--- config.mk ---
export PLATFORM = asap7
export DESIGN_NAME = matmul_scheduler_flat
export DESIGN_NICKNAME = d
export VERILOG_FILES = /design/src/rtl/matmul_scheduler_if.sv /design/src/rtl/matmul_scheduler.sv /design/src/flat_wrapper.sv
export SDC_FILE = /design/constraint.sdc
export NUM_CORES = 1
export LEC_CHECK = 0
export BUFFER_PORTS_ARGS = -buffer_cell BUFx2_ASAP7_75t_R
export CAP_MARGIN = 0
export CORE_MARGIN = 1.2
export CORE_UTILIZATION = 37
export CORNER = WC
export DETAILED_ROUTE_END_ITERATION = 16
export GPL_ROUTABILITY_DRIVEN = 0
export PLACE_DENSITY = 0.57
export REMOVE_ABC_BUFFERS = 1
export SLEW_MARGIN = 5
export SYNTH_ARGS = -nofsm -noshare
export SYNTH_HDL_FRONTEND = slang
export SYNTH_SLANG_ARGS = --single-unit
--- constraint.sdc ---
# times in ps, capacitances in fF
create_clock -name clk -period 1690 [get_ports clk]
set_input_delay 0 -clock clk [delete_from_list [all_inputs] [get_ports clk]]
set_output_delay 0 -clock clk [all_outputs]
set_load 1 [all_outputs]
--- src/rtl/matmul_scheduler_if.sv ---
// matmul_scheduler_if
//   Bundles the control handshake and operand/result memory ports of the
//   matrix-multiply scheduler.
//   slave  : the scheduler side (drives status, read strobe/addresses, writes)
//   master : the control/memory side (drives start, size, operand data)
//   Signals: start, matrix_size, busy, done, err, rd_en, addr_a, addr_b,
//            a_data, b_data, res_we, res_addr, res_data.
interface matmul_scheduler_if #(
    parameter int ADDR_W = 6
);
    logic              start;
    logic [3:0]        matrix_size;
    logic              busy;
    logic              done;
    logic              err;
    logic              rd_en;
    logic [ADDR_W-1:0] addr_a;
    logic [ADDR_W-1:0] addr_b;
    logic [7:0]        a_data;
    logic [7:0]        b_data;
    logic              res_we;
    logic [ADDR_W-1:0] res_addr;
    logic [15:0]       res_data;

    modport slave (
        input  start, matrix_size, a_data, b_data,
        output busy, done, err, rd_en, addr_a, addr_b, res_we, res_addr, res_data
    );

    modport master (
        output start, matrix_size, a_data, b_data,
        input  busy, done, err, rd_en, addr_a, addr_b, res_we, res_addr, res_data
    );
endinterface

--- src/rtl/matmul_scheduler.sv ---
// matmul_scheduler
//   Walks the (i, j, k) loop nest of one NxN unsigned 8-bit matrix multiply,
//   issuing row-major reads to the A/B buffers (1-cycle synchronous RAM),
//   accumulating products into 16-bit sums and writing each result element.
//   Ports:
//     clk  - system clock, rising edge
//     rst  - asynchronous active-low reset
//     bus  - matmul_scheduler_if.slave (handshake + memory ports)
module matmul_scheduler #(
    parameter int MAX_N  = 8,
    parameter int ADDR_W = 6
) (
    input  logic                 clk,
    input  logic                 rst,
    matmul_scheduler_if.slave    bus
);
    typedef enum logic [1:0] {S_IDLE, S_RUN, S_DRAIN} state_t;

    state_t      r_state, w_next;
    logic [3:0]  r_n, r_i, r_j, r_k;
    logic        w_k_last, w_j_last, w_i_last;
    logic        w_size_ok, w_accept;
    logic [7:0]  w_i_base, w_k_base;

    // one-stage pipeline matching the RAM read latency
    logic        r_p_vld, r_p_first, r_p_last;
    logic [ADDR_W-1:0] r_p_addr;

    logic [15:0] r_acc, w_prod, w_sum;
    logic        r_res_we, r_done, r_err;
    logic [ADDR_W-1:0] r_res_addr;
    logic [15:0] r_res_data;

    assign w_k_last  = (r_k == r_n - 4'd1);
    assign w_j_last  = (r_j == r_n - 4'd1);
    assign w_i_last  = (r_i == r_n - 4'd1);
    assign w_size_ok = (bus.matrix_size != 4'd0) && (bus.matrix_size <= 4'(MAX_N));
    assign w_accept  = (r_state == S_IDLE) && bus.start && w_size_ok;

    assign w_i_base = {4'b0, r_i} * {4'b0, r_n};
    assign w_k_base = {4'b0, r_k} * {4'b0, r_n};

    assign w_prod = {8'b0, bus.a_data} * {8'b0, bus.b_data};
    assign w_sum  = (r_p_first ? 16'd0 : r_acc) + w_prod;

    always_comb begin
        w_next = r_state;
        case (r_state)
            S_IDLE:  if (w_accept) w_next = S_RUN;
            S_RUN:   if (w_k_last && w_j_last && w_i_last) w_next = S_DRAIN;
            // hold through the done cycle so busy drops only after done
            S_DRAIN: if (r_done) w_next = S_IDLE;
            default: w_next = S_IDLE;
        endcase
    end

    always_ff @(posedge clk or negedge rst) begin
        if (!rst) r_state <= S_IDLE;
        else      r_state <= w_next;
    end

    always_ff @(posedge clk or negedge rst) begin
        if (!rst) begin
            r_n <= '0;
            r_i <= '0;
            r_j <= '0;
            r_k <= '0;
        end else if (w_accept) begin
            r_n <= bus.matrix_size;
            r_i <= '0;
            r_j <= '0;
            r_k <= '0;
        end else if (r_state == S_RUN) begin
            if (w_k_last) begin
                r_k <= '0;
                if (w_j_last) begin
                    r_j <= '0;
                    r_i <= w_i_last ? 4'd0 : r_i + 4'd1;
                end else begin
                    r_j <= r_j + 4'd1;
                end
            end else begin
                r_k <= r_k + 4'd1;
            end
        end
    end

    always_ff @(posedge clk or negedge rst) begin
        if (!rst) begin
            r_p_vld    <= 1'b0;
            r_p_first  <= 1'b0;
            r_p_last   <= 1'b0;
            r_p_addr   <= '0;
            r_acc      <= '0;
            r_res_we   <= 1'b0;
            r_res_addr <= '0;
            r_res_data <= '0;
            r_done     <= 1'b0;
            r_err      <= 1'b0;
        end else begin
            r_p_vld   <= (r_state == S_RUN);
            r_p_first <= (r_k == 4'd0);
            r_p_last  <= w_k_last;
            r_p_addr  <= ADDR_W'(w_i_base + {4'b0, r_j});
            if (r_p_vld) r_acc <= w_sum;
            r_res_we <= r_p_vld && r_p_last;
            if (r_p_vld && r_p_last) begin
                r_res_data <= w_sum;
                r_res_addr <= r_p_addr;
            end
            // the only write seen in DRAIN is the final one
            r_done <= (r_state == S_DRAIN) && r_res_we && !r_done;
            r_err  <= (r_state == S_IDLE) && bus.start && !w_size_ok;
        end
    end

    assign bus.busy     = (r_state != S_IDLE);
    assign bus.done     = r_done;
    assign bus.err      = r_err;
    assign bus.rd_en    = (r_state == S_RUN);
    assign bus.addr_a   = ADDR_W'(w_i_base + {4'b0, r_k});
    assign bus.addr_b   = ADDR_W'(w_k_base + {4'b0, r_j});
    assign bus.res_we   = r_res_we;
    assign bus.res_addr = r_res_addr;
    assign bus.res_data = r_res_data;
endmodule

--- src/flat_wrapper.sv ---
// flat-port wrapper written by rule: the top's interface ports become plain ports
module matmul_scheduler_flat 
#(
    parameter int MAX_N  = 8,
    parameter int ADDR_W = 6
)
  (clk, rst, bus_start, bus_matrix_size, bus_a_data, bus_b_data, bus_busy, bus_done, bus_err, bus_rd_en, bus_addr_a, bus_addr_b, bus_res_we, bus_res_addr, bus_res_data);
  matmul_scheduler_if #(.ADDR_W(ADDR_W)) bus_i ();
  input  logic clk;
  input  logic rst;
  input wire logic [$bits(bus_i.start)-1:0] bus_start;
  input wire logic [$bits(bus_i.matrix_size)-1:0] bus_matrix_size;
  input wire logic [$bits(bus_i.a_data)-1:0] bus_a_data;
  input wire logic [$bits(bus_i.b_data)-1:0] bus_b_data;
  output wire logic [$bits(bus_i.busy)-1:0] bus_busy;
  output wire logic [$bits(bus_i.done)-1:0] bus_done;
  output wire logic [$bits(bus_i.err)-1:0] bus_err;
  output wire logic [$bits(bus_i.rd_en)-1:0] bus_rd_en;
  output wire logic [$bits(bus_i.addr_a)-1:0] bus_addr_a;
  output wire logic [$bits(bus_i.addr_b)-1:0] bus_addr_b;
  output wire logic [$bits(bus_i.res_we)-1:0] bus_res_we;
  output wire logic [$bits(bus_i.res_addr)-1:0] bus_res_addr;
  output wire logic [$bits(bus_i.res_data)-1:0] bus_res_data;
  assign bus_i.start = bus_start;
  assign bus_i.matrix_size = bus_matrix_size;
  assign bus_i.a_data = bus_a_data;
  assign bus_i.b_data = bus_b_data;
  assign bus_busy = bus_i.busy;
  assign bus_done = bus_i.done;
  assign bus_err = bus_i.err;
  assign bus_rd_en = bus_i.rd_en;
  assign bus_addr_a = bus_i.addr_a;
  assign bus_addr_b = bus_i.addr_b;
  assign bus_res_we = bus_i.res_we;
  assign bus_res_addr = bus_i.res_addr;
  assign bus_res_data = bus_i.res_data;
  matmul_scheduler #(.MAX_N(MAX_N), .ADDR_W(ADDR_W)) u_core (.clk(clk), .rst(rst), .bus(bus_i));
endmodule
--- asap7_excerpts/config.mk ---
# Excerpt of asap7/config.mk
# A value set with ?= is a default, which the design's own settings replace.
export DONT_USE_CELLS          = *x1p*_ASAP7* *xp*_ASAP7*
export DONT_USE_CELLS          += SDF* ICG*
export IO_PLACER_H             ?= M4
export IO_PLACER_V             ?= M5
export PLACE_DENSITY ?= 0.60
export MIN_ROUTING_LAYER       ?= M2
export MIN_CLK_ROUTING_LAYER   ?= M4
export MAX_ROUTING_LAYER       ?= M7
--- asap7_excerpts/tech.lef ---
# Excerpt of asap7/lef/asap7_tech_1x_201209.lef
LAYER M1
  TYPE ROUTING ;
  DIRECTION VERTICAL ;
  PITCH 0.036 ;
  WIDTH 0.018 ;
END M1
LAYER M2
  TYPE ROUTING ;
  DIRECTION HORIZONTAL ;
  WIDTH 0.018 ;
  PITCH 0.045 0.036 ;
END M2
LAYER M3
  TYPE ROUTING ;
  DIRECTION VERTICAL ;
  PITCH 0.036 ;
  WIDTH 0.018 ;
END M3
LAYER M4
  TYPE ROUTING ;
  DIRECTION HORIZONTAL ;
  PITCH 0.048 ;
  WIDTH 0.024 ;
END M4
LAYER M5
  TYPE ROUTING ;
  DIRECTION VERTICAL ;
  PITCH 0.048 ;
  WIDTH 0.024 ;
END M5
LAYER M6
  TYPE ROUTING ;
  DIRECTION HORIZONTAL ;
  PITCH 0.064 ;
  WIDTH 0.032 ;
END M6
LAYER M7
  TYPE ROUTING ;
  DIRECTION VERTICAL ;
  PITCH 0.064 ;
  WIDTH 0.032 ;
  TYPE ROUTING ;
  DIRECTION VERTICAL ;
END M7
# Excerpt of asap7/lef/asap7sc7p5t_28_R_1x_220121a.lef
SITE asap7sc7p5t
  CLASS CORE ;
  SIZE 0.054 BY 0.270 ;
END asap7sc7p5t
--- asap7_excerpts/setRC.tcl ---
# Excerpt of asap7/setRC.tcl
# kohm/um and fF/um, for estimates until the routed wires are extracted.
set_layer_rc -layer M2 -resistance 4.62311E-02 -capacitance 1.84542E-01
set_layer_rc -layer M3 -resistance 3.63251E-02 -capacitance 1.53955E-01
set_layer_rc -layer M4 -resistance 2.03083E-02 -capacitance 1.89434E-01
set_layer_rc -layer M5 -resistance 1.93005E-02 -capacitance 1.71593E-01
set_layer_rc -layer M6 -resistance 1.18619E-02 -capacitance 1.76146E-01
set_layer_rc -layer M7 -resistance 1.25311E-02 -capacitance 1.47030E-01
set_wire_rc -signal -resistance 3.23151E-02 -capacitance 1.73323E-01
set_wire_rc -clock -resistance 5.13971E-02 -capacitance 1.44549E-01
--- asap7_excerpts/cells.lib ---
/* Excerpt of the cell library that the flow read, with its values unchanged. Cells: for some kinds
   of gate, the type with the most instances after synthesis. It also covers part of the worst setup
   path after layout. Delay tables are given for some arcs of that path, cut to the rows and columns
   near its slews and loads. Of an arc's conditions, only those that set its delay on the path are
   kept. All files have the units and conditions of the first. Other cells, attributes and tables
   are omitted. */
/* asap7/lib/NLDM/asap7sc7p5t_INVBUF_RVT_SS_nldm_220122.lib.gz */
library (asap7sc7p5t_INVBUF_RVT_SS_nldm_211120) {
  delay_model : table_lookup;
  capacitive_load_unit (1,ff);
  leakage_power_unit : "1pW";
  time_unit : "1ps";
  voltage_unit : "1V";
  nom_temperature : 100;
  nom_voltage : 0.63;
  operating_conditions (PVT_0P63V_100C) {
    process : 1;
    temperature : 100;
    voltage : 0.63;
  }
  lu_table_template (delay_template_7x7_x1) {
    variable_1 : input_net_transition;
    variable_2 : total_output_net_capacitance;
  }
  cell (INVx1_ASAP7_75t_R) {
    area : 0.04374;
    leakage_power () {
      value : 707.158;
    }
    pin (Y) {
      direction : output;
      function : "!A";
      timing () {
        related_pin : "A";
        timing_sense : negative_unate;
        timing_type : combinational;
        cell_rise (delay_template_7x7_x1) {
          index_1 ("20, 40, 80, 160");
          index_2 ("0.72, 1.44, 2.88, 5.76, 11.52, 23.04");
          values ( \
            "15.21, 20.0288, 29.3156, 47.7034, 84.4857, 158.116", \
            "20.1677, 26.8262, 36.9058, 55.3468, 92.0173, 165.379", \
            "26.7299, 36.0015, 49.924, 70.5385, 107.323, 180.453", \
            "35.0102, 47.861, 67.3146, 96.2208, 137.845, 211.234" \
          );
        }
      }
    }
    pin (A) {
      direction : input;
      capacitance : 0.578766;
    }
  }
}
/* asap7/lib/NLDM/asap7sc7p5t_OA_RVT_SS_nldm_211120.lib.gz */
library (asap7sc7p5t_OA_RVT_SS_nldm_211120) {
  lu_table_template (delay_template_7x7_x1) {
    variable_1 : input_net_transition;
    variable_2 : total_output_net_capacitance;
  }
  cell (OA21x2_ASAP7_75t_R) {
    area : 0.10206;
    pin (Y) {
      direction : output;
      function : "(A1 * B) + (A2 * B)";
      timing () {
        related_pin : "A2";
        timing_sense : positive_unate;
        timing_type : combinational;
        cell_fall (delay_template_7x7_x1) {
          index_1 ("10, 20, 40");
          index_2 ("2.88, 5.76, 11.52");
          values ( \
            "42.8057, 51.4947, 66.6282", \
            "45.5464, 54.2292, 69.3836", \
            "51.7218, 60.1648, 75.3019" \
          );
        }
      }
    }
    pin (A1) {
      direction : input;
      capacitance : 0.513005;
    }
    pin (A2) {
      direction : input;
      capacitance : 0.542924;
    }
    pin (B) {
      direction : input;
      capacitance : 0.531608;
    }
  }
}
/* asap7/lib/NLDM/asap7sc7p5t_SEQ_RVT_SS_nldm_220123.lib */
library (asap7sc7p5t_SEQ_RVT_SS_nldm_220123) {
  lu_table_template (delay_template_7x7) {
    variable_1 : input_net_transition;
    variable_2 : total_output_net_capacitance;
  }
  cell (DFFASRHQNx1_ASAP7_75t_R) {
    area : 0.37908;
    leakage_power () {
      value : 4004.39;
    }
    pin (QN) {
      direction : output;
      function : "IQN";
      timing () {
        related_pin : "CLK";
        timing_sense : non_unate;
        timing_type : rising_edge;
        cell_fall (delay_template_7x7) {
          index_1 ("10, 20, 40, 80");
          index_2 ("5.76, 11.52");
          values ( \
            "126.286, 158.988", \
            "129.978, 162.66", \
            "136.878, 169.595", \
            "147.952, 180.674" \
          );
        }
      }
    }
    pin (CLK) {
      direction : input;
      capacitance : 0.433982;
    }
    pin (D) {
      direction : input;
      capacitance : 0.527811;
    }
    pin (RESETN) {
      direction : input;
      capacitance : 0.704025;
    }
    pin (SETN) {
      direction : input;
      capacitance : 1.02641;
    }
    ff (IQN,IQNN) {
      clear : "!SETN";
      clocked_on : "CLK";
      next_state : "!D";
      preset : "!RESETN";
    }
  }
}
/* asap7/lib/NLDM/asap7sc7p5t_SIMPLE_RVT_SS_nldm_211120.lib.gz */
library (asap7sc7p5t_SIMPLE_RVT_SS_nldm_211120) {
  lu_table_template (delay_template_7x7_x1) {
    variable_1 : input_net_transition;
    variable_2 : total_output_net_capacitance;
  }
  cell (AND2x2_ASAP7_75t_R) {
    area : 0.08748;
    leakage_power () {
      value : 2258.46;
    }
    pin (Y) {
      direction : output;
      function : "(A * B)";
    }
    pin (A) {
      direction : input;
      capacitance : 0.447496;
    }
    pin (B) {
      direction : input;
      capacitance : 0.490388;
    }
  }
  cell (MAJx2_ASAP7_75t_R) {
    area : 0.13122;
    pin (Y) {
      direction : output;
      function : "(A * B) + (A * C) + (B * C)";
      timing () {
        related_pin : "A";
        timing_sense : positive_unate;
        timing_type : combinational;
        when : "(B * !C)";
        cell_fall (delay_template_7x7_x1) {
          index_1 ("80, 160");
          index_2 ("1.44, 2.88");
          values ( \
            "60.3541, 65.933", \
            "75.2081, 81.106" \
          );
        }
      }
    }
    pin (A) {
      direction : input;
      capacitance : 0.55588;
    }
    pin (B) {
      direction : input;
      capacitance : 1.04623;
    }
    pin (C) {
      direction : input;
      capacitance : 0.882621;
    }
  }
  cell (NOR2x1_ASAP7_75t_R) {
    area : 0.08748;
    pin (Y) {
      direction : output;
      function : "(!A * !B)";
      timing () {
        related_pin : "B";
        timing_sense : negative_unate;
        timing_type : combinational;
        cell_fall (delay_template_7x7_x1) {
          index_1 ("160, 320");
          index_2 ("1.44, 2.88");
          values ( \
            "48.4326, 64.1508", \
            "67.3051, 89.0294" \
          );
        }
      }
    }
    pin (A) {
      direction : input;
      capacitance : 0.940205;
    }
    pin (B) {
      direction : input;
      capacitance : 0.955654;
    }
  }
  cell (XOR2x2_ASAP7_75t_R) {
    area : 0.16038;
    pin (Y) {
      direction : output;
      function : "(A * !B) + (!A * B)";
      timing () {
        related_pin : "A";
        timing_sense : negative_unate;
        timing_type : combinational;
        when : "B";
        cell_rise (delay_template_7x7_x1) {
          index_1 ("10, 20, 40");
          index_2 ("1.44, 2.88, 5.76");
          values ( \
            "49.1874, 55.1275, 65.463", \
            "52.5122, 58.5064, 68.843", \
            "58.6494, 64.6361, 74.9699" \
          );
        }
      }
    }
    pin (A) {
      direction : input;
      capacitance : 0.847255;
    }
    pin (B) {
      direction : input;
      capacitance : 0.901156;
    }
  }
}
# Yosys cells after proc, flatten, opt, wreduce, memory -nomap -nowiden
# Cells that the tools add are included.
[totals]
regBits = 68
out_inout_bits = 39
wordCells = 73
in_bits = 23
[op_classes]
magnitude_cmp = 1
n_addsub = 8
reduce_logical = 21
mul = 3
eq_ne = 8
mux = 17
[ops]
columns = ["operator", "count"]
rows = [
  ["4-bit 2-to-1 mux", 12],
  ["6-bit by 4-bit adder with 6-bit output", 3],
  ["16-bit adder", 1],
  ["8-bit by 8-bit multiplier with 16-bit output", 1],
  ["16-bit 2-to-1 mux", 1],
  ["4-bit by 1-bit adder with 4-bit output (second input constant)", 3],
  ["4-bit equality test", 3],
  ["4-bit by 4-bit multiplier with 6-bit output", 2],
  ["1-bit logical AND", 9],
  ["2-bit nonzero test", 4],
  ["2-bit 2-to-1 mux", 3],
  ["2-bit by 1-bit != test with 1-bit output (second input constant)", 3],
  ["2-bit one-hot mux with 3 select lines", 1],
  ["3-bit AND reduction", 2],
  ["4-bit less-or-equal comparator (second input constant)", 1],
  ["4-bit zero test", 1],
  ["4-bit nonzero test", 1],
  ["4-bit by 1-bit subtractor with 4-bit output (second input constant)", 1],
  ["2-bit by 1-bit equality test with 1-bit output (second input constant)", 1],
  ["2-bit equality test (second input constant)", 1],
  ["1-bit zero test", 2],
  ["2-bit zero test", 1],
  ["2-bit AND reduction", 1],
]

# Depth between registers and ports, before layout
[logic_depth]
word_depth = 7
ltp_mapped = 17
depth_no_buf = 16

# Worst setup path after synthesis
# Ideal clock, no wire load.
[synth_path]
path_type = "reg2reg"
from = "register u_core.r_p_first"
to = "register u_core.r_res_data[15] (netlist: u_core.bus.res_data[15])"
setup_slack_ps = 745.9
path_stages_with_launch = 18
arrival_ps = 909.3
setup_ps = 34.9
synth_period_minus_slack_ps = 944.1
path_cell_list = "DFFASRHQNx1 > BUFx2 > INVx1 > BUFx2 > NOR2x1 > FAx1 > INVx1 > FAx1 > INVx1 > FAx1 > INVx1 > FAx1 > AO22x1 > AO211x2 > OA211x2 > OA211x2 > XNOR2x2 > AO21x1"
[synth_between]
elab_chain_len = 2
[synth_rtl]
columns = ["item", "line", "rtl"]
rows = [
  ["start: declaration", "matmul_scheduler.sv:26", "logic r_p_vld, r_p_first, r_p_last;"],
  ["start signal: assignment", "matmul_scheduler.sv:102", "r_p_first <= (r_k == 4'd0);"],
  ["16-bit 2-to-1 mux", "matmul_scheduler.sv:44", "assign w_sum = (r_p_first ? 16'd0 : r_acc) + w_prod;"],
  ["16-bit adder", "matmul_scheduler.sv:44", ""],
  ["end signal: assignment", "matmul_scheduler.sv:108", "r_res_data <= w_sum;"],
  ["end: declaration", "matmul_scheduler.sv:32", "logic [15:0] r_res_data;"],
]
# Every way passes these cells.
# A chain may end at the register's enable or synchronous reset.

# Final worst setup path
[layout_path]
from = "register u_core.r_p_first"
to = "register u_core.r_res_data[12] (netlist: u_core.bus.res_data[12])"
# Same word-level chain as after synthesis.

# Cells and area after synthesis, for the excerpt's cell types
[synth_cells_by_type]
columns = ["cell", "count", "total_area_um2"]
rows = [
  ["INVx1", 133, 5.817],
  ["AND2x2", 82, 7.173],
  ["DFFASRHQNx1", 68, 25.777],
  ["NOR2x1", 44, 3.849],
  ["OA21x2", 40, 4.082],
  ["XOR2x2", 23, 3.689],
  ["MAJx2", 15, 1.968],
  ["other types (30)", 390, 48.901],
  ["all cells", 795, 101.258],
]

# Slew, load and delay along the final worst setup path
# With extracted wires. A load is pins plus wire; the timer also models wire resistance, so a delay can differ from the table's value at that load.
[layout_path_start]
path_type = "reg2reg"
launch_clock_arrival_ps = 91.7
[layout_path_arcs]
columns = ["cell", "pins", "edges", "wire_delay_in_ps", "input_transition_ps", "output_load_fF", "arc_delay_ps"]
rows = [
  ["DFFASRHQNx1", "CLK to QN", "rise to fall", 0.0, 33.1, 7.47, 143.6],
  ["INVx1", "A to Y", "fall to rise", 1.4, 107.0, 12.20, 120.8],
  ["NOR2x1", "B to Y", "rise to fall", 2.8, 194.1, 1.56, 53.8],
  ["FAx1", "CI to CON", "fall to rise", 0.1, 56.6, 0.61, 41.1],
  ["FAx1", "CON to SN", "rise to fall", 0.0, 60.0, 0.62, 27.0],
  ["INVx1", "A to Y", "fall to rise", 0.0, 41.5, 1.42, 27.0],
  ["FAx1", "CI to SN", "rise to fall", 0.1, 31.3, 0.66, 61.7],
  ["INVx1", "A to Y", "fall to rise", 0.0, 39.1, 1.42, 26.3],
  ["FAx1", "CI to SN", "rise to fall", 0.1, 30.6, 0.63, 60.5],
  ["INVx1", "A to Y", "fall to rise", 0.0, 38.4, 1.91, 29.5],
  ["FAx1", "B to SN", "rise to fall", 0.1, 37.0, 3.14, 139.3],
  ["MAJx2", "A to Y", "fall to fall", 0.2, 151.7, 0.96, 71.7],
  ["MAJx2", "C to Y", "fall to fall", 0.1, 21.3, 1.45, 46.0],
  ["OA21x2", "A1 to Y", "fall to fall", 0.0, 21.8, 1.41, 40.2],
  ["OA21x2", "A2 to Y", "fall to fall", 0.1, 17.5, 4.22, 48.7],
  ["XOR2x2", "A to Y", "fall to rise", 0.4, 32.8, 1.37, 56.1],
  ["OA21x2", "A2 to Y", "rise to rise", 0.1, 19.3, 0.60, 30.8],
]
[layout_path_end]
arrival_ps = 1121.5
t_required_ps = 1756.6
setup_slack_ps = 635.1

==> flow_summary.toml <==
[placed_design]
port_buffers = 61
dpl.hpwl_mm = 1.56
dp_cells = 1006
post-place-ws_ps = 639

[synthesis]
syn_inst = 795
ys_top_cells_by_area = "DFFASRHQNx1 (25%), FAx1 (13%), XNOR2x2 (10%)"
synth_area_per_cell_sq_um = 0.127
yosysWarnings = 1
synth_seq_area_share_pct = 25.5
yosysTopAreaCell = "DFFASRHQNx1"
yosysTopAreaCellShare_pct = 25.5
synth_cell_type_count = 37
ys_seq_elements = 68
netlist_area_sq_um = 101

[setup_path]
path_max_fanout = 13
slowest_delay_ps = 144
critPathArrivalTime_ps = 1121
critPathBufInv = 4
critPathCaptureType = "register"
crit_family = "adder cells"
worst_path_max_delay_cell = "DFFASRHQNx1"
worstPathCellList = "INVx1 -> NOR2x1 -> FAx1 -> INVx1 -> FAx1 -> INVx1 -> FAx1 -> INVx1 -> FAx1 -> MAJx2 -> MAJx2 -> OA21x2 -> OA21x2 -> XOR2x2 -> OA21x2"
crit_required_ps = 1757
cp-start-kind = "register"
crit_type = "register to register"

[route]
drt_first_pass_iters = 4
vias = 6725
ant_nets = 0
drt_first_iter_violations = 173
wl_mm = 1.96
wl_per_cell_um = 1.89
viasPerCell = 6.47
remaining_drc_errors = 0

[final_layout]
layout_common_cells = "INVx1 (132), BUFx2 (83), AND2x2 (82), DFFASRHQNx1 (68), TIEHIx1 (68)"
antenna_cells = 0
area_growth_pct = 10.8
fin_nets = 1000
drive_above_1_share_pct = 40.6
fillers = 1465
final_cells = 1039
final_common_cell = "INVx1"

[floorplanning]
die_x_um = 18.9
top_level_ports = 62
coreArea_sq_um = 267
rows = 60
start_util_pct = 38.0
fp.dieArea_sq_um = 359
die_y_um = 18.9

[timing]
rsz0062_at_grt = "no"
clock_skew_ps = 6.59
finalMaxSlewViolations = 0
finalSetupTns_ps = 0
setup_slack_ps = 635
finalCritPeriodShare_pct = 62.4
relSlewSlack_pct = 21.0
fmax_ghz = 0.948
period_minus_slack_ps = 1055
worstMarginPinSlew_ps = 253
finalHoldViolCount = 0
setup_viol = 0

[clock_tree]
clk_pin_slew_ps = 36
clock_sinks = 68
cts_buffers = 9
cts_buffer_depth = 2
insertion_delay_ps = 93
clockRootBuffer = "BUFx4"
cts_tree = "built"
htreeDepth = 3

[global_route]
gr-total-overflow = 0
grt_pass1_wl_mm = 3.22
grt_pass1_vias = 6407
grtUsageTotal_pct = 6.86
grt_max_degree = 44

[min_path]
holdCritPathClass = "input pin to register"

[run_status]
status = "completed"

[run]
cap_violations = 0
## sequential cells by signal, summed over array words and instances (netlist names)
name / count
u_core.bus.done: 1
u_core.r_i: 4
u_core.bus.res_we: 1
u_core.r_p_last: 1
u_core.r_j: 4
u_core.r_k: 4
u_core.r_p_first: 1
u_core.bus.res_data: 16
u_core.bus.err: 1
u_core.r_p_vld: 1
u_core.r_state: 2
u_core.r_p_addr: 6
u_core.bus.res_addr: 6
u_core.r_n: 4
u_core.r_acc: 16
## metrics by stage
stage / hold WS [ps] / area (sq um) / utilization, %
5_1_grt: 0.194 / 112 / 42.0
2_1_floorplan: -28.2 / 101 / -
3_5_place_dp: 43.8 / 109 / 40.9
3_3_place_gp: 41.6 / 109 / 40.9
6_report: 7.09 / 112 / 42.0
4_1_cts: 1.05 / 112 / 42.0
## worst paths after layout
kind | end | slack (ps) | depth (start not counted) | start
worst max-delay path | u_core.bus.res_data[12]$_DFFE_PN0P_ | 635 | 15 | u_core.r_p_first$_DFF_PN0_
worst min-delay path | u_core.r_acc[0]$_DFFE_PN0P_ | 7 | 4 | bus_a_data[0]
worst max register to register | u_core.bus.res_data[12]$_DFFE_PN0P_ | 635 | 15 | u_core.r_p_first$_DFF_PN0_
worst min register to register | u_core.bus.res_addr[0]$_DFFE_PN0P_ | 87 | 2 | u_core.r_p_addr[0]$_DFF_PN0_
max in group asynchronous | u_core.r_p_first$_DFF_PN0_ | 1616 | 5 | rst
min in group asynchronous | u_core.r_i[2]$_DFFE_PN0P_ | 15 | 6 | rst
## worst reg2reg max path: stages (launching register included)
cell	delay, ps
DFFASRHQNx1	144
INVx1	122
NOR2x1	57
FAx1	68
INVx1	27
FAx1	62
INVx1	26
FAx1	61
INVx1	30
FAx1	139
MAJx2	72
MAJx2	46
OA21x2	40
OA21x2	49
XOR2x2	57
OA21x2	31
## cell families after synthesis
group / Yosys count / share of synthesized area (%)
buffers and inverters: 177 / 9.20
AOI/OAI and AO/OA: 110 / 12.2
DFF: 68 / 25.5
adders and majority gates: 78 / 14.6
other: 1 / 0.0432
and+or+nand+nor: 269 / 23.9
xor gates and xnor gates: 92 / 14.6
## Yosys cell counts
master	instances
AND2x2	82
AND3x1	22
AND4x1	11
AND5x1	2
AO211x2	2
AO21x1	26
AO22x1	1
AO32x1	6
AOI21x1	5
AOI22x1	3
BUFx2	36
BUFx3	5
BUFx6f	3
DFFASRHQNx1	68
FAx1	63
INVx1	133
MAJx2	15
NAND2x1	55
NAND3x1	1
NOR2x1	44
NOR3x1	3
OA211x2	11
OA21x2	40
OA222x2	3
OA31x2	2
OA33x2	3
OAI21x1	7
OAI22x1	1
OR2x2	23
OR3x1	19
OR3x2	1
OR4x1	4
OR5x1	2
TIEHIx1	1
XNOR2x1	3
XNOR2x2	66
XOR2x2	23
## metal layers
layer / share of wire, % / track usage (%) / wire length, um / vias up
M7: 0 / 0 / 0 / -
M3: 49 / 13.3 / 965 / 254
M6: 0 / 0 / 0 / 0
M2: 42 / 16.8 / 826 / 3905
M1: - / - / - / 2515
M4: 5.8 / 1.64 / 114 / 51
M5: 3.0 / 1.83 / 58 / 0
## layout make-up
cell class	instances	area, sq um	area share, %
tie cells	68	2.97	2.65
multi-input cells	549	66.1	58.9
flip-flops and latches	68	25.8	23.0
clock inverters	5	0.423	0.377
well taps	120	3.50	3.12
inverters	133	5.83	5.20
repair buffers	85	6.28	5.60
clock buffers	11	1.27	1.13
## repair_timing
item	CTS	global route
setup buffers	0	0
endpoints found under the hold margin	51	0
hold buffers	17	0
Power is not shown: default switching activity piles up to over one toggle a cycle in this logic, so the estimate is an artifact.
